The PDK used here is ASAP7 with modified .lib files: the timing, capacitance and power values were changed, while the .lef, .gds and wire RC files are unchanged. All results below are for the modified .lib, and differ from what the original PDK gives.

**config.mk**
```make
export PLATFORM = asap7
export DESIGN_NAME = controle_busca_instrucao_flat
export DESIGN_NICKNAME = d
export VERILOG_FILES = /design/src/rtl/controle_busca_instrucao_if.sv /design/src/rtl/controle_busca_instrucao.sv /design/src/flat_wrapper.sv
export SDC_FILE = /design/constraint.sdc
export NUM_CORES = 1
export LEC_CHECK = 0
export BUFFER_PORTS_ARGS = -buffer_cell BUFx2_ASAP7_75t_R
export CAP_MARGIN = 30
export CORE_UTILIZATION = 40
export CORNER = WC
export DETAILED_ROUTE_END_ITERATION = 6
export GPL_ROUTABILITY_DRIVEN = 0
export MAX_ROUTING_LAYER = M5
export PLACE_DENSITY_LB_ADDON = 0.08
export SYNTH_ARGS = -nofsm -noshare
export SYNTH_HDL_FRONTEND = slang
export SYNTH_SLANG_ARGS = --single-unit
export TNS_END_PERCENT = 10
export WC_NLDM_LIB_FILES = /design/modified/asap7sc7p5t_AO_RVT_SS_nldm_211120.lib /design/modified/asap7sc7p5t_INVBUF_RVT_SS_nldm_220122.lib /design/modified/asap7sc7p5t_OA_RVT_SS_nldm_211120.lib /design/modified/asap7sc7p5t_SIMPLE_RVT_SS_nldm_211120.lib /design/modified/asap7sc7p5t_SEQ_RVT_SS_nldm_220123.lib
```
**constraint.sdc**
```tcl
# times in ps, capacitances in fF
create_clock -name clock -period 800 [get_ports clock]
set_clock_uncertainty 5 [all_clocks]
set_input_delay 120 -clock clock [delete_from_list [all_inputs] [get_ports clock]]
set_output_delay 120 -clock clock [all_outputs]
set_load 5 [all_outputs]
```
**src/rtl/controle_busca_instrucao_if.sv**
```systemverilog
// Bus between the fetch controller and its loader, instruction memory and datapath.
// slave = controller side, master = environment side.
interface controle_busca_instrucao_if #(
  parameter int ADDR_W = 10
);
  logic              carga_valida;
  logic [31:0]       carga_dado;
  logic              carga_fim;
  logic              carga_pronta;
  logic              erro_carga;
  logic [31:0]       mem_endereco;
  logic [31:0]       mem_dado_escrita;
  logic              mem_escrita_en;
  logic [31:0]       mem_instrucao;
  logic              parar;
  logic              desvio_valido;
  logic [ADDR_W-1:0] desvio_alvo;
  logic [31:0]       instr_saida;
  logic [ADDR_W-1:0] pc_saida;
  logic              instr_valida;
  logic              parado;

  modport slave (
    input  carga_valida, carga_dado, carga_fim, mem_instrucao,
           parar, desvio_valido, desvio_alvo,
    output carga_pronta, erro_carga, mem_endereco, mem_dado_escrita,
           mem_escrita_en, instr_saida, pc_saida, instr_valida, parado
  );

  modport master (
    output carga_valida, carga_dado, carga_fim, mem_instrucao,
           parar, desvio_valido, desvio_alvo,
    input  carga_pronta, erro_carga, mem_endereco, mem_dado_escrita,
           mem_escrita_en, instr_saida, pc_saida, instr_valida, parado
  );
endinterface

```
**src/rtl/controle_busca_instrucao.sv**
```systemverilog
// Instruction fetch sequencer: owns the memory write port for the program loader,
// then fetches/issues one word per cycle, resolving jump and halt locally.
//
// state   | meaning
// CARGA   | loader writes words from CARGA_BASE upward
// EXECUTA | fetch at pc, issue to datapath, take branches/jumps
// PARADO  | halted by OP_HALT, left only by reset
module controle_busca_instrucao #(
  parameter int ADDR_W     = 10,
  parameter int MEM_PROF   = 141,
  parameter int PC_INICIAL = 1,
  parameter int CARGA_BASE = 1,
  parameter int OP_JUMP    = 16,
  parameter int OP_HALT    = 18
) (
  input logic                     clock,
  input logic                     reset,
  controle_busca_instrucao_if.slave bus
);

  typedef enum logic [1:0] {CARGA, EXECUTA, PARADO} estado_t;

  localparam logic [ADDR_W-1:0] LP_PROF  = ADDR_W'(MEM_PROF);
  localparam logic [ADDR_W-1:0] LP_PC0   = ADDR_W'(PC_INICIAL);
  localparam logic [ADDR_W-1:0] LP_BASE  = ADDR_W'(CARGA_BASE);
  localparam logic [ADDR_W-1:0] LP_UM    = ADDR_W'(1);
  localparam logic [4:0]        LP_JUMP  = 5'(OP_JUMP);
  localparam logic [4:0]        LP_HALT  = 5'(OP_HALT);

  estado_t           r_estado, w_estado_prox;
  logic [ADDR_W-1:0] r_pc, w_pc_prox;
  logic [ADDR_W-1:0] r_ptr, w_ptr_prox;
  logic [31:0]       r_instr, w_instr_prox;
  logic [ADDR_W-1:0] r_pc_saida, w_pc_saida_prox;
  logic              r_valida, w_valida_prox;
  logic              r_parado, w_parado_prox;
  logic              r_erro, w_erro_prox;

  logic              w_pronta;
  logic              w_aceita;
  logic [4:0]        w_opcode;
  logic [ADDR_W-1:0] w_endereco;
  logic              w_unused;

  // Gated by reset so a word presented during reset is never written.
  assign w_pronta   = (r_estado == CARGA) && (r_ptr < LP_PROF) && !reset;
  assign w_aceita   = bus.carga_valida && w_pronta;
  assign w_opcode   = bus.mem_instrucao[31:27];
  assign w_endereco = (r_estado == CARGA) ? r_ptr : r_pc;
  assign w_unused   = ^bus.mem_instrucao[26:ADDR_W];

  assign bus.carga_pronta     = w_pronta;
  assign bus.mem_escrita_en   = w_aceita;
  assign bus.mem_dado_escrita = bus.carga_dado;
  assign bus.mem_endereco     = {{(32-ADDR_W){1'b0}}, w_endereco};
  assign bus.erro_carga       = r_erro;
  assign bus.instr_saida      = r_instr;
  assign bus.pc_saida         = r_pc_saida;
  assign bus.instr_valida     = r_valida;
  assign bus.parado           = r_parado;

  always_comb begin
    w_estado_prox   = r_estado;
    w_pc_prox       = r_pc;
    w_ptr_prox      = r_ptr;
    w_instr_prox    = r_instr;
    w_pc_saida_prox = r_pc_saida;
    w_valida_prox   = r_valida;
    w_parado_prox   = r_parado;
    w_erro_prox     = r_erro;
    case (r_estado)
      CARGA: begin
        w_valida_prox = 1'b0;
        if (w_aceita)
          w_ptr_prox = r_ptr + LP_UM;
        else if (bus.carga_valida)
          w_erro_prox = 1'b1;
        if (bus.carga_fim)
          w_estado_prox = EXECUTA;
      end
      EXECUTA: begin
        if (bus.desvio_valido) begin
          w_pc_prox     = bus.desvio_alvo;
          w_valida_prox = 1'b0;
        end else if (bus.parar) begin
          w_pc_prox = r_pc;
        end else if (w_opcode == LP_JUMP) begin
          w_pc_prox     = bus.mem_instrucao[ADDR_W-1:0];
          w_valida_prox = 1'b0;
        end else if (w_opcode == LP_HALT) begin
          w_estado_prox = PARADO;
          w_parado_prox = 1'b1;
          w_valida_prox = 1'b0;
        end else begin
          w_instr_prox    = bus.mem_instrucao;
          w_pc_saida_prox = r_pc;
          w_valida_prox   = 1'b1;
          w_pc_prox       = r_pc + LP_UM;
        end
      end
      PARADO: begin
        w_valida_prox = 1'b0;
        w_parado_prox = 1'b1;
      end
      default: w_estado_prox = CARGA;
    endcase
  end

  always_ff @(posedge clock) begin
    if (reset) begin
      r_estado   <= CARGA;
      r_pc       <= LP_PC0;
      r_ptr      <= LP_BASE;
      r_instr    <= '0;
      r_pc_saida <= '0;
      r_valida   <= 1'b0;
      r_parado   <= 1'b0;
      r_erro     <= 1'b0;
    end else begin
      r_estado   <= w_estado_prox;
      r_pc       <= w_pc_prox;
      r_ptr      <= w_ptr_prox;
      r_instr    <= w_instr_prox;
      r_pc_saida <= w_pc_saida_prox;
      r_valida   <= w_valida_prox;
      r_parado   <= w_parado_prox;
      r_erro     <= w_erro_prox;
    end
  end

endmodule
```
**src/flat_wrapper.sv**
```systemverilog
// flat-port wrapper written by rule: the top's interface ports become plain ports
module controle_busca_instrucao_flat 
#(
  parameter int ADDR_W     = 10,
  parameter int MEM_PROF   = 141,
  parameter int PC_INICIAL = 1,
  parameter int CARGA_BASE = 1,
  parameter int OP_JUMP    = 16,
  parameter int OP_HALT    = 18
)
  (clock, reset, bus_carga_valida, bus_carga_dado, bus_carga_fim, bus_mem_instrucao, bus_parar, bus_desvio_valido, bus_desvio_alvo, bus_carga_pronta, bus_erro_carga, bus_mem_endereco, bus_mem_dado_escrita, bus_mem_escrita_en, bus_instr_saida, bus_pc_saida, bus_instr_valida, bus_parado);
  controle_busca_instrucao_if #(.ADDR_W(ADDR_W)) bus_i ();
  input logic clock;
  input logic reset;
  input wire logic [$bits(bus_i.carga_valida)-1:0] bus_carga_valida;
  input wire logic [$bits(bus_i.carga_dado)-1:0] bus_carga_dado;
  input wire logic [$bits(bus_i.carga_fim)-1:0] bus_carga_fim;
  input wire logic [$bits(bus_i.mem_instrucao)-1:0] bus_mem_instrucao;
  input wire logic [$bits(bus_i.parar)-1:0] bus_parar;
  input wire logic [$bits(bus_i.desvio_valido)-1:0] bus_desvio_valido;
  input wire logic [$bits(bus_i.desvio_alvo)-1:0] bus_desvio_alvo;
  output wire logic [$bits(bus_i.carga_pronta)-1:0] bus_carga_pronta;
  output wire logic [$bits(bus_i.erro_carga)-1:0] bus_erro_carga;
  output wire logic [$bits(bus_i.mem_endereco)-1:0] bus_mem_endereco;
  output wire logic [$bits(bus_i.mem_dado_escrita)-1:0] bus_mem_dado_escrita;
  output wire logic [$bits(bus_i.mem_escrita_en)-1:0] bus_mem_escrita_en;
  output wire logic [$bits(bus_i.instr_saida)-1:0] bus_instr_saida;
  output wire logic [$bits(bus_i.pc_saida)-1:0] bus_pc_saida;
  output wire logic [$bits(bus_i.instr_valida)-1:0] bus_instr_valida;
  output wire logic [$bits(bus_i.parado)-1:0] bus_parado;
  assign bus_i.carga_valida = bus_carga_valida;
  assign bus_i.carga_dado = bus_carga_dado;
  assign bus_i.carga_fim = bus_carga_fim;
  assign bus_i.mem_instrucao = bus_mem_instrucao;
  assign bus_i.parar = bus_parar;
  assign bus_i.desvio_valido = bus_desvio_valido;
  assign bus_i.desvio_alvo = bus_desvio_alvo;
  assign bus_carga_pronta = bus_i.carga_pronta;
  assign bus_erro_carga = bus_i.erro_carga;
  assign bus_mem_endereco = bus_i.mem_endereco;
  assign bus_mem_dado_escrita = bus_i.mem_dado_escrita;
  assign bus_mem_escrita_en = bus_i.mem_escrita_en;
  assign bus_instr_saida = bus_i.instr_saida;
  assign bus_pc_saida = bus_i.pc_saida;
  assign bus_instr_valida = bus_i.instr_valida;
  assign bus_parado = bus_i.parado;
  controle_busca_instrucao #(.ADDR_W(ADDR_W), .MEM_PROF(MEM_PROF), .PC_INICIAL(PC_INICIAL), .CARGA_BASE(CARGA_BASE), .OP_JUMP(OP_JUMP), .OP_HALT(OP_HALT)) u_core (.clock(clock), .reset(reset), .bus(bus_i));
endmodule
```
**asap7_excerpts/config.mk**
```make
# Excerpt of asap7/config.mk
# A value set with ?= is a default, which the design's own settings replace.
export DONT_USE_CELLS          = *x1p*_ASAP7* *xp*_ASAP7*
export DONT_USE_CELLS          += SDF* ICG*
export MIN_ROUTING_LAYER       ?= M2
export MIN_CLK_ROUTING_LAYER   ?= M4
export MAX_ROUTING_LAYER       ?= M7
```
**asap7_excerpts/tech.lef**
```lef
# Excerpt of asap7/lef/asap7_tech_1x_201209.lef
LAYER M2
  TYPE ROUTING ;
  DIRECTION HORIZONTAL ;
  WIDTH 0.018 ;
  PITCH 0.045 0.036 ;
END M2
LAYER M3
  TYPE ROUTING ;
  DIRECTION VERTICAL ;
  PITCH 0.036 ;
  WIDTH 0.018 ;
END M3
LAYER M4
  TYPE ROUTING ;
  DIRECTION HORIZONTAL ;
  PITCH 0.048 ;
  WIDTH 0.024 ;
END M4
LAYER M5
  TYPE ROUTING ;
  DIRECTION VERTICAL ;
  PITCH 0.048 ;
  WIDTH 0.024 ;
END M5
LAYER M6
  TYPE ROUTING ;
  DIRECTION HORIZONTAL ;
  PITCH 0.064 ;
  WIDTH 0.032 ;
END M6
LAYER M7
  TYPE ROUTING ;
  DIRECTION VERTICAL ;
  PITCH 0.064 ;
  WIDTH 0.032 ;
  TYPE ROUTING ;
  DIRECTION VERTICAL ;
END M7
# Excerpt of asap7/lef/asap7sc7p5t_28_R_1x_220121a.lef
SITE asap7sc7p5t
  CLASS CORE ;
  SIZE 0.054 BY 0.270 ;
END asap7sc7p5t
```
**asap7_excerpts/setRC.tcl**
```tcl
# Excerpt of asap7/setRC.tcl
# Resistance in kohm and capacitance in fF, per um of wire. Final timing uses extracted values instead.
set_layer_rc -layer M2 -resistance 4.62311E-02 -capacitance 1.84542E-01
set_layer_rc -layer M3 -resistance 3.63251E-02 -capacitance 1.53955E-01
set_layer_rc -layer M4 -resistance 2.03083E-02 -capacitance 1.89434E-01
set_layer_rc -layer M5 -resistance 1.93005E-02 -capacitance 1.71593E-01
set_layer_rc -layer M6 -resistance 1.18619E-02 -capacitance 1.76146E-01
set_layer_rc -layer M7 -resistance 1.25311E-02 -capacitance 1.47030E-01
set_wire_rc -signal -resistance 3.23151E-02 -capacitance 1.73323E-01
set_wire_rc -clock -resistance 5.13971E-02 -capacitance 1.44549E-01
```
**asap7_excerpts/modified/cells.lib**
```liberty
/* modified .lib (not the original values) */
/* Excerpt of the modified library that the flow read. It holds, for a selection of cell families,
   the type with the most total area after synthesis (run 1). It also covers part of the worst setup
   path after synthesis (run 1). Some of that path's arcs have their delay table, with only the
   index points near the path's slews and loads. The other tables are samples, cut to their first
   index points. All files have the units and conditions of the first. Other cells, attributes and
   tables are omitted. */
/* /design/modified/asap7sc7p5t_AO_RVT_SS_nldm_211120.lib (modified) */
library (asap7sc7p5t_AO_RVT_SS_nldm_211120) {
  delay_model : table_lookup;
  capacitive_load_unit (1,ff);
  leakage_power_unit : "1pW";
  time_unit : "1ps";
  voltage_unit : "1V";
  input_threshold_pct_fall : 50;
  input_threshold_pct_rise : 50;
  nom_voltage : 0.63;
  output_threshold_pct_fall : 50;
  output_threshold_pct_rise : 50;
  slew_lower_threshold_pct_fall : 10;
  slew_lower_threshold_pct_rise : 10;
  slew_upper_threshold_pct_fall : 90;
  slew_upper_threshold_pct_rise : 90;
  lu_table_template (delay_template_7x7_x1) {
    variable_1 : input_net_transition;
    variable_2 : total_output_net_capacitance;
  }
  cell (AO21x1_ASAP7_75t_R) {
    area : 0.08748;
    leakage_power () {
      value : 1962.55;
    }
    pin (Y) {
      direction : output;
      function : "(A1 * A2) + (B)";
      timing () {
        related_pin : "A1";
        timing_sense : positive_unate;
        timing_type : combinational;
        cell_rise (delay_template_7x7_x1) {
          index_1 ("5, 10, 20");
          index_2 ("0.72, 1.44, 2.88");
          values ( \
            "13.737, 16.6602, 22.0457", \
            "14.44, 17.3649, 22.7497", \
            "15.7996, 18.7054, 24.092" \
          );
        }
      }
    }
    pin (A1) {
      direction : input;
      capacitance : 0.550521;
    }
    pin (A2) {
      direction : input;
      capacitance : 0.56523;
    }
    pin (B) {
      direction : input;
      capacitance : 0.566181;
    }
  }
}
/* /design/modified/asap7sc7p5t_INVBUF_RVT_SS_nldm_220122.lib (modified) */
library (asap7sc7p5t_INVBUF_RVT_SS_nldm_211120) {
  lu_table_template (delay_template_7x7_x1) {
    variable_1 : input_net_transition;
    variable_2 : total_output_net_capacitance;
  }
  power_lut_template (power_template_7x7_x1) {
    variable_1 : input_transition_time;
    variable_2 : total_output_net_capacitance;
  }
  cell (BUFx2_ASAP7_75t_R) {
    area : 0.0729;
    leakage_power () {
      value : 2489.39;
    }
    pin (Y) {
      direction : output;
      function : "A";
      timing () {
        related_pin : "A";
        timing_sense : positive_unate;
        timing_type : combinational;
        cell_rise (delay_template_7x7_x1) {
          index_1 ("10, 20, 40");
          index_2 ("2.88, 5.76, 11.52");
          values ( \
            "18.6591, 24.3002, 35.3708", \
            "20.7505, 26.4555, 37.4827", \
            "24.7776, 30.4879, 41.4656" \
          );
        }
      }
      internal_power () {
        related_pin : "A";
        rise_power (power_template_7x7_x1) {
          index_1 ("5, 10");
          index_2 ("1.44, 2.88, 5.76");
          values ( \
            "0.127349, 0.133149, 0.137688", \
            "0.125588, 0.131194, 0.135782" \
          );
        }
      }
    }
    pin (A) {
      direction : input;
      capacitance : 0.359615;
    }
  }
  cell (INVx1_ASAP7_75t_R) {
    area : 0.04374;
    leakage_power () {
      value : 1117.31;
    }
    pin (Y) {
      direction : output;
      function : "!A";
    }
    pin (A) {
      direction : input;
      capacitance : 0.486163;
    }
  }
  cell (INVx2_ASAP7_75t_R) {
    area : 0.05832;
    pin (Y) {
      direction : output;
      function : "!A";
      timing () {
        related_pin : "A";
        timing_sense : negative_unate;
        timing_type : combinational;
        cell_rise (delay_template_7x7_x1) {
          index_1 ("5, 10");
          index_2 ("2.88, 5.76");
          values ( \
            "7.66106, 12.7719", \
            "8.63533, 13.7418" \
          );
        }
      }
    }
    pin (A) {
      direction : input;
      capacitance : 0.931862;
    }
  }
}
/* /design/modified/asap7sc7p5t_OA_RVT_SS_nldm_211120.lib (modified) */
library (asap7sc7p5t_OA_RVT_SS_nldm_211120) {
  lu_table_template (delay_template_7x7_x1) {
    variable_1 : input_net_transition;
    variable_2 : total_output_net_capacitance;
  }
  power_lut_template (power_template_7x7_x1) {
    variable_1 : input_transition_time;
    variable_2 : total_output_net_capacitance;
  }
  cell (OA211x2_ASAP7_75t_R) {
    area : 0.11664;
    leakage_power () {
      value : 2761.01;
    }
    pin (Y) {
      direction : output;
      function : "(A1 * B * C) + (A2 * B * C)";
      timing () {
        related_pin : "A1";
        timing_sense : positive_unate;
        timing_type : combinational;
        cell_rise (delay_template_7x7_x1) {
          index_1 ("5, 10, 20");
          index_2 ("1.44, 2.88, 5.76");
          values ( \
            "19.2953, 22.6228, 28.1927", \
            "20.0029, 23.3222, 28.8989", \
            "21.5132, 24.8422, 30.4092" \
          );
        }
      }
      internal_power () {
        related_pin : "C";
        when : "(!A1 * A2 * B)";
        rise_power (power_template_7x7_x1) {
          index_1 ("5, 10");
          index_2 ("1.44, 2.88");
          values ( \
            "0.145646, 0.149463", \
            "0.144961, 0.148789" \
          );
        }
      }
    }
    pin (A1) {
      direction : input;
      capacitance : 0.470619;
    }
    pin (A2) {
      direction : input;
      capacitance : 0.500659;
    }
    pin (B) {
      direction : input;
      capacitance : 0.37954;
    }
    pin (C) {
      direction : input;
      capacitance : 0.390162;
    }
  }
}
/* /design/modified/asap7sc7p5t_SIMPLE_RVT_SS_nldm_211120.lib (modified) */
library (asap7sc7p5t_SIMPLE_RVT_SS_nldm_211120) {
  lu_table_template (delay_template_7x7_x1) {
    variable_1 : input_net_transition;
    variable_2 : total_output_net_capacitance;
  }
  cell (AND3x1_ASAP7_75t_R) {
    area : 0.08748;
    leakage_power () {
      value : 1643.5;
    }
    pin (Y) {
      direction : output;
      function : "(A * B * C)";
      timing () {
        related_pin : "C";
        timing_sense : positive_unate;
        timing_type : combinational;
        cell_rise (delay_template_7x7_x1) {
          index_1 ("20, 40");
          index_2 ("0.72, 1.44");
          values ( \
            "28.4684, 32.9297", \
            "31.3377, 35.8163" \
          );
        }
      }
    }
    pin (A) {
      direction : input;
      capacitance : 0.427961;
    }
    pin (B) {
      direction : input;
      capacitance : 0.398684;
    }
    pin (C) {
      direction : input;
      capacitance : 0.398068;
    }
  }
  cell (AND5x2_ASAP7_75t_R) {
    area : 0.2916;
    pin (Y) {
      direction : output;
      function : "(A * B * C * D * E)";
      timing () {
        related_pin : "E";
        timing_sense : positive_unate;
        timing_type : combinational;
        cell_rise (delay_template_7x7_x1) {
          index_1 ("10, 20");
          index_2 ("5.76, 11.52, 23.04");
          values ( \
            "56.9594, 72.6379, 101.538", \
            "58.7684, 74.5027, 103.374" \
          );
        }
      }
    }
    pin (A) {
      direction : input;
      capacitance : 0.726035;
    }
    pin (B) {
      direction : input;
      capacitance : 0.69038;
    }
    pin (C) {
      direction : input;
      capacitance : 0.711606;
    }
    pin (D) {
      direction : input;
      capacitance : 0.687948;
    }
    pin (E) {
      direction : input;
      capacitance : 0.677095;
    }
  }
  cell (NAND2x1_ASAP7_75t_R) {
    area : 0.08748;
    leakage_power () {
      value : 1336.07;
    }
    pin (Y) {
      direction : output;
      function : "(!A) + (!B)";
      timing () {
        related_pin : "A";
        timing_sense : negative_unate;
        timing_type : combinational;
        cell_rise (delay_template_7x7_x1) {
          index_1 ("5, 10, 20");
          index_2 ("0.72, 1.44");
          values ( \
            "10.8693, 14.3158", \
            "12.0632, 15.5393", \
            "14.632, 18.087" \
          );
        }
      }
    }
    pin (A) {
      direction : input;
      capacitance : 0.82316;
    }
    pin (B) {
      direction : input;
      capacitance : 0.822755;
    }
  }
  cell (NOR2x1_ASAP7_75t_R) {
    area : 0.08748;
    leakage_power () {
      value : 2150.52;
    }
    pin (Y) {
      direction : output;
      function : "(!A * !B)";
      timing () {
        related_pin : "A";
        timing_sense : negative_unate;
        timing_type : combinational;
        cell_rise (delay_template_7x7_x1) {
          index_1 ("5, 10");
          index_2 ("0.72, 1.44");
          values ( \
            "11.4347, 15.2477", \
            "12.773, 16.6143" \
          );
        }
      }
    }
    pin (A) {
      direction : input;
      capacitance : 0.808576;
    }
    pin (B) {
      direction : input;
      capacitance : 0.821862;
    }
  }
  cell (OR3x1_ASAP7_75t_R) {
    area : 0.08748;
    leakage_power () {
      value : 2199.18;
    }
    pin (Y) {
      direction : output;
      function : "(A) + (B) + (C)";
      timing () {
        related_pin : "A";
        timing_sense : positive_unate;
        timing_type : combinational;
        cell_rise (delay_template_7x7_x1) {
          index_1 ("5, 10");
          index_2 ("0.72, 1.44, 2.88");
          values ( \
            "12.513, 15.683, 21.7574", \
            "13.6474, 16.833, 22.936" \
          );
        }
      }
    }
    pin (A) {
      direction : input;
      capacitance : 0.477786;
    }
    pin (B) {
      direction : input;
      capacitance : 0.444486;
    }
    pin (C) {
      direction : input;
      capacitance : 0.444939;
    }
  }
  cell (TIELOx1_ASAP7_75t_R) {
    area : 0.04374;
    leakage_power () {
      value : 2.14508;
    }
    pin (L) {
      direction : output;
      function : "0";
    }
  }
  cell (XNOR2x1_ASAP7_75t_R) {
    area : 0.17496;
    leakage_power () {
      value : 3689.23;
    }
    pin (Y) {
      direction : output;
      function : "(A * B) + (!A * !B)";
      timing () {
        related_pin : "A";
        timing_sense : positive_unate;
        timing_type : combinational;
        when : "B";
        cell_rise (delay_template_7x7_x1) {
          index_1 ("5, 10, 20");
          index_2 ("0.72, 1.44, 2.88");
          values ( \
            "21.3871, 23.964, 28.1879", \
            "22.4742, 24.9914, 29.3699", \
            "25.0757, 27.5, 31.7759" \
          );
        }
      }
    }
    pin (A) {
      direction : input;
      capacitance : 1.212;
    }
    pin (B) {
      direction : input;
      capacitance : 1.21967;
    }
  }
}
/* /design/modified/asap7sc7p5t_SEQ_RVT_SS_nldm_220123.lib (modified) */
library (asap7sc7p5t_SEQ_RVT_SS_nldm_220123) {
  lu_table_template (delay_template_7x7) {
    variable_1 : input_net_transition;
    variable_2 : total_output_net_capacitance;
  }
  power_lut_template (passive_power_template_7x1) {
    variable_1 : input_transition_time;
  }
  cell (DFFHQNx1_ASAP7_75t_R) {
    area : 0.2916;
    leakage_power () {
      value : 4564.95;
    }
    pin (QN) {
      direction : output;
      function : "IQN";
      timing () {
        related_pin : "CLK";
        timing_sense : non_unate;
        timing_type : rising_edge;
        cell_rise (delay_template_7x7) {
          index_1 ("5, 10, 20");
          index_2 ("0.72, 1.44");
          values ( \
            "58.5595, 65.0545", \
            "60.0954, 66.586", \
            "63.2236, 69.71" \
          );
        }
      }
    }
    pin (CLK) {
      direction : input;
      capacitance : 0.35731;
      internal_power () {
        when : "(!D * !QN)";
        fall_power (passive_power_template_7x1) {
          index_1 ("5, 10, 20");
          values ( \
            "0.555101, 0.552515, 0.547475" \
          );
        }
      }
    }
    pin (D) {
      direction : input;
      capacitance : 0.419781;
    }
    ff (IQN,IQNN) {
      clocked_on : "CLK";
      next_state : "!D";
    }
  }
}
```
Results with the modified .lib:
# Cells and area after synthesis (run 1), for the excerpt's cell types

Cells by type:

| cell                          | count | area (µm²) |
|---|---|---|
| DFFHQNx1                      | 67    | 19.537 |
| BUFx2                         | 92    | 6.707 |
| OA211x2                       | 54    | 6.299 |
| AO21x1                        | 60    | 5.249 |
| INVx1                         | 68    | 2.974 |
| AND3x1                        | 20    | 1.750 |
| OR3x1                         | 13    | 1.137 |
| NAND2x1                       | 8     | 0.700 |
| NOR2x1                        | 7     | 0.612 |
| XNOR2x1                       | 3     | 0.525 |
| AND5x2                        | 1     | 0.292 |
| INVx2                         | 1     | 0.058 |
| TIELOx1                       | 1     | 0.044 |
| types not in the excerpt (17) | 67    | 7.786 |
| total                         | 462   | 53.669 |

# Slew, load and delay along the worst setup path after synthesis (run 1)

No wires, ideal clock.

Path kind: input to output
Arrival at the input port: 120.0 ps

Arcs:

| cell   | timing arc | edge in and out | input slew (ps) | load capacitance (fF) | arc delay (ps) |
|---|---|---|---|---|---|
| INVx2  | A to Y     | fall to rise    | 0.0             | 3.70                  | 8.1 |
| AND5x2 | E to Y     | rise to rise    | 15.7            | 2.92                  | 50.3 |
| AND3x1 | C to Y     | rise to rise    | 27.3            | 0.36                  | 27.3 |
| BUFx2  | A to Y     | rise to rise    | 11.7            | 6.31                  | 25.7 |

Arrival time: 231.4 ps
Data required time: 675.0 ps
Setup slack: 443.6 ps

Results with the modified .lib:
==> results.md, run 1 <==
* Max-cap violations at 0
* Hold buffer count at CTS at 0
* Static Leak at 1020 nW
* Inst Count DP at 575
* Synth Cell Area at 53.7 um^2
* CTS resizes at 0
* Post-DR vias/cell at 6.56
* Pin count of the biggest net entering global routing at 64
* CP Max Fanout at 63
* Gr usage total at 10.5%
* Setup bufs post-CTS at 0
* R2R Setup Slk at 430 ps
* DP HPWL at 880 um
* GRT overflow at 0
* Root buffer cell: BUFx4
* Netlist cell types at 30
* Final Hold Fails at 0
* Via Count at 3876
* Initial Util at 41.0%
* Slew at the pin with the worst max-slew slack at 180 ps
* Worst vdd ir at 1.01 mV
* Finished Layout Cells at 591
* Fin. max-slew vios at 0
* Seq. cell area at 19.5 um^2
* Area growth from synthesis to layout at 9.92%
* Global-route wire length before repair at 1.85 mm
* Hold path start: u_core.bus.erro_carga
* CTS clk-pin slew, worst paths at 18 ps
* CP Data Required Time at 675 ps
* Worst setup path class: primary input to output pin
* CP arrival at 347 ps
* Final Cycle Share at 59.0%
* Total Neg Setup Slack at 0 ps
* Post-DR wirelength/cell at 2.03 um
* Final setup violation count at 0
* Reg-to-reg startpoint: u_core.r_estado[0]
* Min Clock Period, post-route at 472 ps
* IO buf count at 104
* FMAX at 2120 MHz
* Synth top area share at 36.4%
* Worst hold-check path type: flip-flop to flip-flop
* Multi-input gate area at 23.6 um^2
* RSZ-0062 raised after global routing: no
* Yosys warns at 1
* Filler instances at 778
* TritonCTS clock tree: built
* Register area share after synthesis at 36.4%
* Max-slew headroom at 43.7%
* Fin nets at 582
* Worst reg2reg path depth at 6
* DRT antenna net count at 0
* Syn avg cell area at 0.116 um^2
* Die Width at 13.6 um
* H-tree Lvls at 3
* CP Capture Type: output pin
* Maximum root-to-sink buffer count at 2
* Clk Latency, worst-skew pair at 48 ps
* Die area at 184 um^2
* Number of DRC markers in iteration 0 at 91
* DRT Wirelength at 1.20 mm
* Die height at 13.6 um
* Hold Path Stages at 1
* CTS Sinks at 67
* DRC viols at 0
* Vias in the first global route at 3805
* # IOs at 191
* Synth Instances at 462
* Synth Register Bits at 67
* Status: complete, no violations
* Core Footprint at 131 um^2
* Top cells by area, synth: DFFHQNx1, BUFx2, OA211x2
* Layout Utilization at 45.0%
* Final worst slack at 328 ps
* PwrDens at 3170 nW/um^2
* FP Rows at 42
* Cts bufs inserted at 9
* Worst hold slack at 54.7 ps
* Leading area contributor after synthesis: DFFHQNx1
* WHS Endpoint: u_core.bus.erro_carga
* DR pass1 iterations at 5
* Reg2reg end: u_core.bus.instr_saida[13]
* Post-Place Setup Slack at 317 ps
* Diodes inserted at 0
* Worst setup SP type: primary input
* Share of layout cells above drive strength 1 at 39.8%
[flip-flops by register name, summed over array words and instances (netlist names)]
| name | count |
|---|---|
| u_core.bus.erro_carga | 1 |
| u_core.bus.instr_saida | 32 |
| u_core.bus.instr_valida | 1 |
| u_core.bus.parado | 1 |
| u_core.bus.pc_saida | 10 |
| u_core.r_estado | 2 |
| u_core.r_pc | 10 |
| u_core.r_ptr | 10 |
[report_power, final]
group,switching (mW),internal [mW]
Sequential,0.00219,0.103
Combinational,0.0218,0.0184
Clock,0.0234,0.0173
[logic make-up after synthesis]
family                 share of synthesized area (%)
XOR/XNOR                                        2.17
AO/OA/AOI/OAI                                   29.0
other                                         0.0815
buffers and inverters                           19.5
flip-flops                                      36.4
AND/OR/NAND/NOR                                 12.8
[per-stage QoR]
stage	power [mW]	cell area, um^2
3_5_place_dp	0.149	57.6
6_report	0.187	59.0
4_1_cts	0.188	59.0
3_3_place_gp	0.149	57.6
2_1_floorplan	0.148	54.6
5_1_grt	0.193	59.0
[cells in the final DEF, fill, tap and decap left out, types with 5 or more instances in the layout]
| cell | synthesis | routed |
|---|---|---|
| BUFx2 | 92 | 105 |
| INVx1 | 68 | 68 |
| DFFHQNx1 | 67 | 67 |
| AO21x1 | 60 | 60 |
| OA211x2 | 54 | 54 |
| TIELOx1 | 1 | 22 |
| AND3x1 | 20 | 20 |
| AOI21x1 | 15 | 15 |
| OR3x1 | 13 | 13 |
| AND2x2 | 9 | 9 |
| BUFx4 | 0 | 9 |
| NAND2x1 | 8 | 8 |
| NOR2x1 | 7 | 7 |
| AO32x1 | 6 | 6 |
| INVx2 | 1 | 5 |
| OAI21x1 | 5 | 5 |
[worst max-delay path: stages]
cell and delay, ps:
BUFx2 30, INVx2 62, AND5x2 66, AND3x1 36, BUFx2 26
[cells in the mapped netlist]
cell and number:
OR4x1 4, OR2x2 4, TIELOx1 1, NAND2x1 8
NAND3x2 1, BUFx3 5, DFFHQNx1 67, AO221x1 3
AO32x1 6, AOI21x1 15, BUFx6f 2, AND3x1 20
INVx2 1, OA211x2 54, AO21x1 60, OR4x2 1
OR3x1 13, BUFx2 92, AND4x1 1, XOR2x2 2
OAI21x1 5, AO211x2 1, INVx1 68, AND5x2 1
NOR2x1 7, XNOR2x2 2, OR5x1 3, OA21x2 3
AND2x2 9, XNOR2x1 3
[routing by layer]
metal  routed length [um]  vias up  track usage (%)
M4                    114      134             4.50
M2                    509     1963             18.1
M7                      0        -                -
M6                      0        0                -
M3                    506      228             14.0
M1                      -     1551                -
M5                     69        0             3.12
[area by class of cell]
type                    instances  share of cell area [%]
repair buffers                107                    13.6
inverters                      69                    5.14
well taps                      84                    4.15
clock buffers                  10                    1.68
tie cells                      22                    1.63
flip-flops and latches         67                    33.1
clock inverters                 6                   0.643
multi-input cells             226                    40.0
[worst max-delay path by stage]
stage	startpoint	slack, ps	cells past startpoint	end
floorplan	reset	444	4	bus_mem_escrita_en
global placement	reset	319	5	bus_mem_escrita_en
detailed placement	reset	317	5	bus_mem_escrita_en
CTS	reset	317	5	bus_mem_escrita_en
global route	reset	316	5	bus_mem_escrita_en
finish	reset	328	5	bus_mem_escrita_en
(Power assumes the default switching activity.)
==> inputs of run 2 (changes only) <==
==> constraint.sdc (replaced) <==
# times in ps, capacitances in fF
create_clock -name clock -period 410 [get_ports clock]
set_clock_uncertainty 5 [all_clocks]
set_input_delay 61.5 -clock clock [delete_from_list [all_inputs] [get_ports clock]]
set_output_delay 61.5 -clock clock [all_outputs]
set_load 5 [all_outputs]
Results with the modified .lib:
==> run 2 against run 1 <==
Final area grew 1.4%. Flip-flop and latch count is the same. Worst hold slack lost 27 ps. Via count grew 2.9%. First-iteration DRC count grew 40%. Global-route usage grew 0.32 points. Largest power group unchanged.
==> results.md, run 2 (synthesis gave the netlist of run 1 again) <==
* Status: complete, no violations
* Final Hold Fails at 0 (unchanged)
* TritonCTS clock tree: built
* Crit path buffers/inverters at 1 (-2)
* Min Clock Period, post-route at 369 ps
* Slew at the pin with the worst max-slew slack at 147 ps (-33.0 ps)
* Global-route wire length before repair at 1.90 mm (+2.9%)
* Worst vdd ir at 1.83 mV (+82%)
* Crit path max-delay family: simple AND/OR/NAND/NOR gates
* IO buf count at 104 (unchanged)
* CP Capture Type: output pin
* Share of layout cells above drive strength 1 at 40.3% (+0.47 points)
* CTS Sinks at 67 (unchanged)
* CP Max Fanout at 13 (-79%)
* Core Footprint at 131 um^2 (unchanged)
* FMAX at 2710 MHz
* DP HPWL at 896 um (+1.8%)
* Root buffer cell: BUFx4
* Most frequent cells in the layout: BUFx2, INVx1, DFFHQNx1
* Number of DRC markers in iteration 0 at 127 (+40%)
* Max-slew headroom at 54.0% (+10 points)
* Vias in the first global route at 3849 (+1.2%)
* Die Width at 13.6 um (unchanged)
* Area growth from synthesis to layout at 11.4%
* CP arrival at 302 ps (-45 ps)
* CTS clk-pin slew, worst paths at 18 ps (about the same)
* Pin count of the biggest net entering global routing at 63 (-1.6%)
* Final setup violation count at 0 (unchanged)
* Fin. max-slew vios at 0 (unchanged)
* Static Leak at 1050 nW (+2.5%)
* Gr usage total at 10.8% (+0.32 points)
* Final Cycle Share at 89.9%
* Slowest CP cell: DFFHQNx1
* Layout Utilization at 45.6% (+0.61 points)
* Most common cell after layout, fill and taps aside: BUFx2
* Total Neg Setup Slack at 0 ps (unchanged)
* Cts bufs inserted at 9 (unchanged)
* Worst setup path class: flip-flop to output pin
* DRT Wirelength at 1.23 mm (+2.3%)
* GRT overflow at 0 (unchanged)
* CP Data Required Time at 344 ps (-332 ps)
* CTS resizes at 0 (unchanged)
* Fin nets at 586 (+0.69%)
* Finished Layout Cells at 595 (+0.68%)
* Crit-path max cell delay at 107 ps (+41 ps)
* H-tree Lvls at 3 (unchanged)
* Post-DR vias/cell at 6.70 (+2.2%)
* PwrDens at 6270 nW/um^2 (+98%)
* Post-Place Setup Slack at 93.2 ps (-224 ps)
* Total Power at 375 uW (+100%)
* DRT antenna net count at 0 (unchanged)
* Crit path cell chain: NAND2x1 -> NAND2x1 -> OA21x2 -> BUFx2
* Max-cap violations at 0 (unchanged)
* Final worst slack at 41.4 ps (-287 ps)
* # IOs at 191 (unchanged)
* Initial Util at 41.0% (unchanged)
* Hold buffer count at CTS at 0 (unchanged)
* Most common cell on crit path: NAND2x1
* Maximum root-to-sink buffer count at 2 (unchanged)
* Die height at 13.6 um (unchanged)
* DR pass1 iterations at 4 (-1)
* Inst Count DP at 579 (+0.70%)
* Max reg flops at 32 (unchanged)
* FP Rows at 42 (unchanged)
* Clk Latency, worst-skew pair at 48 ps (about the same)
* Worst hold-check path type: primary input to flip-flop
* Worst setup SP type: flip-flop
* Setup bufs post-CTS at 0 (unchanged)
* RSZ-0062 raised after global routing: no
* Die area at 184 um^2 (unchanged)
* Diodes inserted at 0 (unchanged)
* Filler instances at 742 (-4.6%)
* DRC viols at 0 (unchanged)
* Post-DR wirelength/cell at 2.06 um (+1.6%)
* Via Count at 3987 (+2.9%)
==> run 2: final timing paths <==
path                                            start                    end  slack, ps  depth (start not counted)
worst max-delay path               u_core.r_estado[0]    bus_mem_endereco[1]         41                          4
worst min-delay path                            reset      u_core.bus.parado         27                          2
worst max register to register     u_core.r_estado[0]         u_core.r_pc[9]        111                          5
worst min register to register  u_core.bus.erro_carga  u_core.bus.erro_carga         54                          1
==> run 2: layout make-up <==
type,count,area (um^2),share of cell area (%)
clock buffers,15,1.53,2.56
clock inverters,1,0.0583,0.0975
inverters,69,3.03,5.07
multi-input cells,226,23.6,39.5
flip-flops and latches,67,19.5,32.7
well taps,84,2.45,4.10
tie cells,22,0.962,1.61
repair buffers,111,8.60,14.4
==> run 2: routing by layer <==
metal,track usage [%],vias up,wire length (um)
M7,-,-,0
M6,-,0,0
M5,4.25,0,77
M4,3.63,137,118
M3,14.2,239,521
M2,19.0,2053,510
M1,-,1558,-
==> run 2: through the flow <==
step           hold WS [ps]  area (um^2)
4_1_cts                26.2         59.8
5_1_grt                24.1         59.8
3_5_place_dp           54.0         58.2
2_1_floorplan          52.4         54.6
6_report               27.4         59.8
3_3_place_gp           53.8         58.2
==> run 2: where the power goes <==
group          internal, mW  total (mW)  switching (mW)
Sequential            0.201       0.205         0.00431
Combinational        0.0364      0.0799          0.0427
Clock                0.0457      0.0896          0.0438
==> inputs of run 3 (changes only) <==
--- a/config.mk
+++ b/config.mk
@@ -5,7 +5,7 @@
 export SDC_FILE = /design/constraint.sdc
 export NUM_CORES = 1
 export LEC_CHECK = 0
-export BUFFER_PORTS_ARGS = -buffer_cell BUFx2_ASAP7_75t_R
+export BUFFER_PORTS_ARGS = -buffer_cell BUFx4_ASAP7_75t_R
 export CAP_MARGIN = 30
 export CORE_UTILIZATION = 40
 export CORNER = WC
Results with the modified .lib:
==> run 3 against run 2 <==
Critical path depth is the same. Power fell by 0.97%. Final area grew 4.3%. Clock power is 13% lower. Combinational power up 9.9%. Cell count shrank 0.67%. Wire length is 0.41% lower. Fmax rose by 13%. Register-to-register slack gained 27 ps.
==> results.md, run 3 (synthesis gave the netlist of run 1 again) <==
* Vias in the first global route at 3772 (-2.0%)
* Hold Path Stages at 2 (unchanged)
* DRC viols at 0 (unchanged)
* Final setup violation count at 0 (unchanged)
* Worst setup path class: flip-flop to output pin
* Hold buffer count at CTS at 0 (unchanged)
* Layout Utilization at 47.6% (+1.9 points)
* Initial Util at 41.0% (unchanged)
* M4 WL at 158 um (+34%)
* GRT overflow at 0 (unchanged)
* CTS clk-pin slew, worst paths at 17 ps (about the same)
* DP HPWL at 894 um (-0.22%)
* Min Clock Period, post-route at 326 ps (-42.7 ps)
* Diodes inserted at 0 (unchanged)
* Fin. max-slew vios at 0 (unchanged)
* Design area at 62.3 um^2 (+4.3%)
* Worst hold slack at 25.9 ps (-1.47 ps)
* Cts bufs inserted at 9 (unchanged)
* Post-DR vias/cell at 6.76 (+0.93%)
* Number of DRC markers in iteration 0 at 89 (-30%)
* Final worst slack at 84.1 ps (+42.7 ps)
* Net Sw Frac at 23.7% (-0.55 points)
* PwrDens at 5950 nW/um^2 (-5.0%)
* Filler instances at 716 (-3.5%)
* Share of layout cells above drive strength 1 at 39.8% (-0.47 points)
* Max reg flops at 32 (unchanged)
* H-tree Lvls at 3 (unchanged)
* Worst hold-check path type: primary input to flip-flop
* Die height at 13.6 um (unchanged)
* Final Hold Fails at 0 (unchanged)
* Via Count at 3997 (+0.25%)
* DRT Wirelength at 1.22 mm (-0.41%)
* DP Area at 61.1 um^2 (+5.0%)
* Slew at the pin with the worst max-slew slack at 140 ps (-7.30 ps)
* Sequential share of power at 55.2% (+0.4 points)
* Hold path start: reset
* Final Cycle Share at 79.5% (-10 points)
* Max-slew headroom at 56.3% (+2.3 points)
* M3 wire length at 525 um (+0.77%)
* Internal Power at 282 uW (-0.31%)
* Clock Power Share at 21.1% (-2.8 points)
* FP Rows at 42 (unchanged)
* Logic gate share of total power at 23.7% (+2.4 points)
* R2R Setup Slk at 138 ps (+27 ps)
* Static Leak at 1200 nW (+14%)
* Worst vdd ir at 1.97 mV (+7.5%)
* Max-cap violations at 0 (unchanged)
* CP Data Required Time at 344 ps (about the same)
* FMAX at 3070 MHz (+13%)
* Core Footprint at 131 um^2 (unchanged)
* Worst reg2reg path depth at 5 (unchanged)
* Global-route wire length before repair at 1.90 mm (+0.26%)
* DRT M2 WL at 462 um (-9.4%)
* Root buffer cell: BUFx4
* # IOs at 191 (unchanged)
* CTS resizes at 0 (unchanged)
* WHS Endpoint: u_core.bus.erro_carga
* CP Capture Type: output pin
* CP Max Fanout at 5 (-8)
* IO buf count at 104 (unchanged)
* Die area at 184 um^2 (unchanged)
* Most frequent cells in the layout: BUFx4, INVx1, DFFHQNx1
* Total Neg Setup Slack at 0 ps (unchanged)
* Post-Place Setup Slack at 99.5 ps (+6.36 ps)
* Clk Latency, worst-skew pair at 47 ps (about the same)
* Reg-to-reg startpoint: u_core.r_pc[2]
* Pin count of the biggest net entering global routing at 63 (unchanged)
* DRT antenna net count at 0 (unchanged)
* Die Width at 13.6 um (unchanged)
* Reg2reg end: u_core.r_pc[9]
* Inst Count DP at 578 (-0.17%)
* Status: complete, no violations
* RSZ-0062 raised after global routing: no
* Setup bufs post-CTS at 0 (unchanged)
* Gr usage total at 10.8% (+0.059 points)
* TritonCTS clock tree: built
* Post-DR wirelength/cell at 2.07 um (+0.27%)
* Total Power at 371 uW (-0.97%)
* Finished Layout Cells at 591 (-0.67%)
* CTS Sinks at 67 (unchanged)
* Net Switching at 87.9 uW (-3.2%)
* Worst setup SP type: flip-flop
* Maximum root-to-sink buffer count at 2 (unchanged)
* Fin nets at 585 (-0.17%)
* DR pass1 iterations at 4 (unchanged)
* CP arrival at 259 ps (-43 ps)
* Most common cell after layout, fill and taps aside: BUFx4
* Area growth from synthesis to layout at 16.2%
## run 3: cell count changes in the layout (fill, tap and decap cells not counted), sizes merged
cell / delta
INV: -1
BUF: -3
## run 3: final cells by class
cell class	instances	area (um^2)	share of cell area, %
Clock buffer	13	1.25	2.01
Inverter	69	3.03	4.86
Multi-Input combinational cell	226	23.6	37.9
Sequential cell	67	19.5	31.3
Tap cell	84	2.45	3.93
Tie cell	22	0.962	1.54
Timing Repair Buffer	110	11.5	18.4
## run 3: metal layers
metal / track usage [%] / vias up / part of all wire, %
M7: - / - / 0
M6: - / 0 / 0
M5: 3.35 / 0 / 6.1
M4: 4.86 / 132 / 13
M3: 14.4 / 288 / 43
M2: 18.6 / 2024 / 38
M1: - / 1553 / -
## run 3: worst max-delay path by stage
stage / start / to / slack (ps) / cells after the start
2_1_floorplan: u_core.r_ptr[4] / u_core.r_ptr[0] / 144 / 6
3_3_place_gp: bus_mem_instrucao[29] / u_core.r_pc[9] / 103 / 6
3_5_place_dp: bus_mem_instrucao[29] / u_core.r_pc[9] / 100 / 6
4_1_cts: u_core.r_ptr[2] / bus_mem_escrita_en / 81 / 4
5_1_grt: u_core.r_ptr[2] / bus_mem_escrita_en / 71 / 4
6_report: u_core.r_ptr[4] / bus_mem_escrita_en / 84 / 4
## run 3: worst max-delay path: stages, from the launching register on
cell,delay (ps)
DFFHQNx1,84
AND3x1,36
AO21x1,26
AND3x1,38
BUFx4,28
## run 3: power by group through the flow
stage	Clock, mW	Sequential [mW]	Combinational [mW]
6_report	0.0784	0.205	0.0878
5_1_grt	0.0855	0.205	0.0917
4_1_cts	0.0804	0.205	0.0882
3_5_place_dp	0	0.210	0.0880
3_3_place_gp	0	0.210	0.0877
2_1_floorplan	0	0.208	0.0791
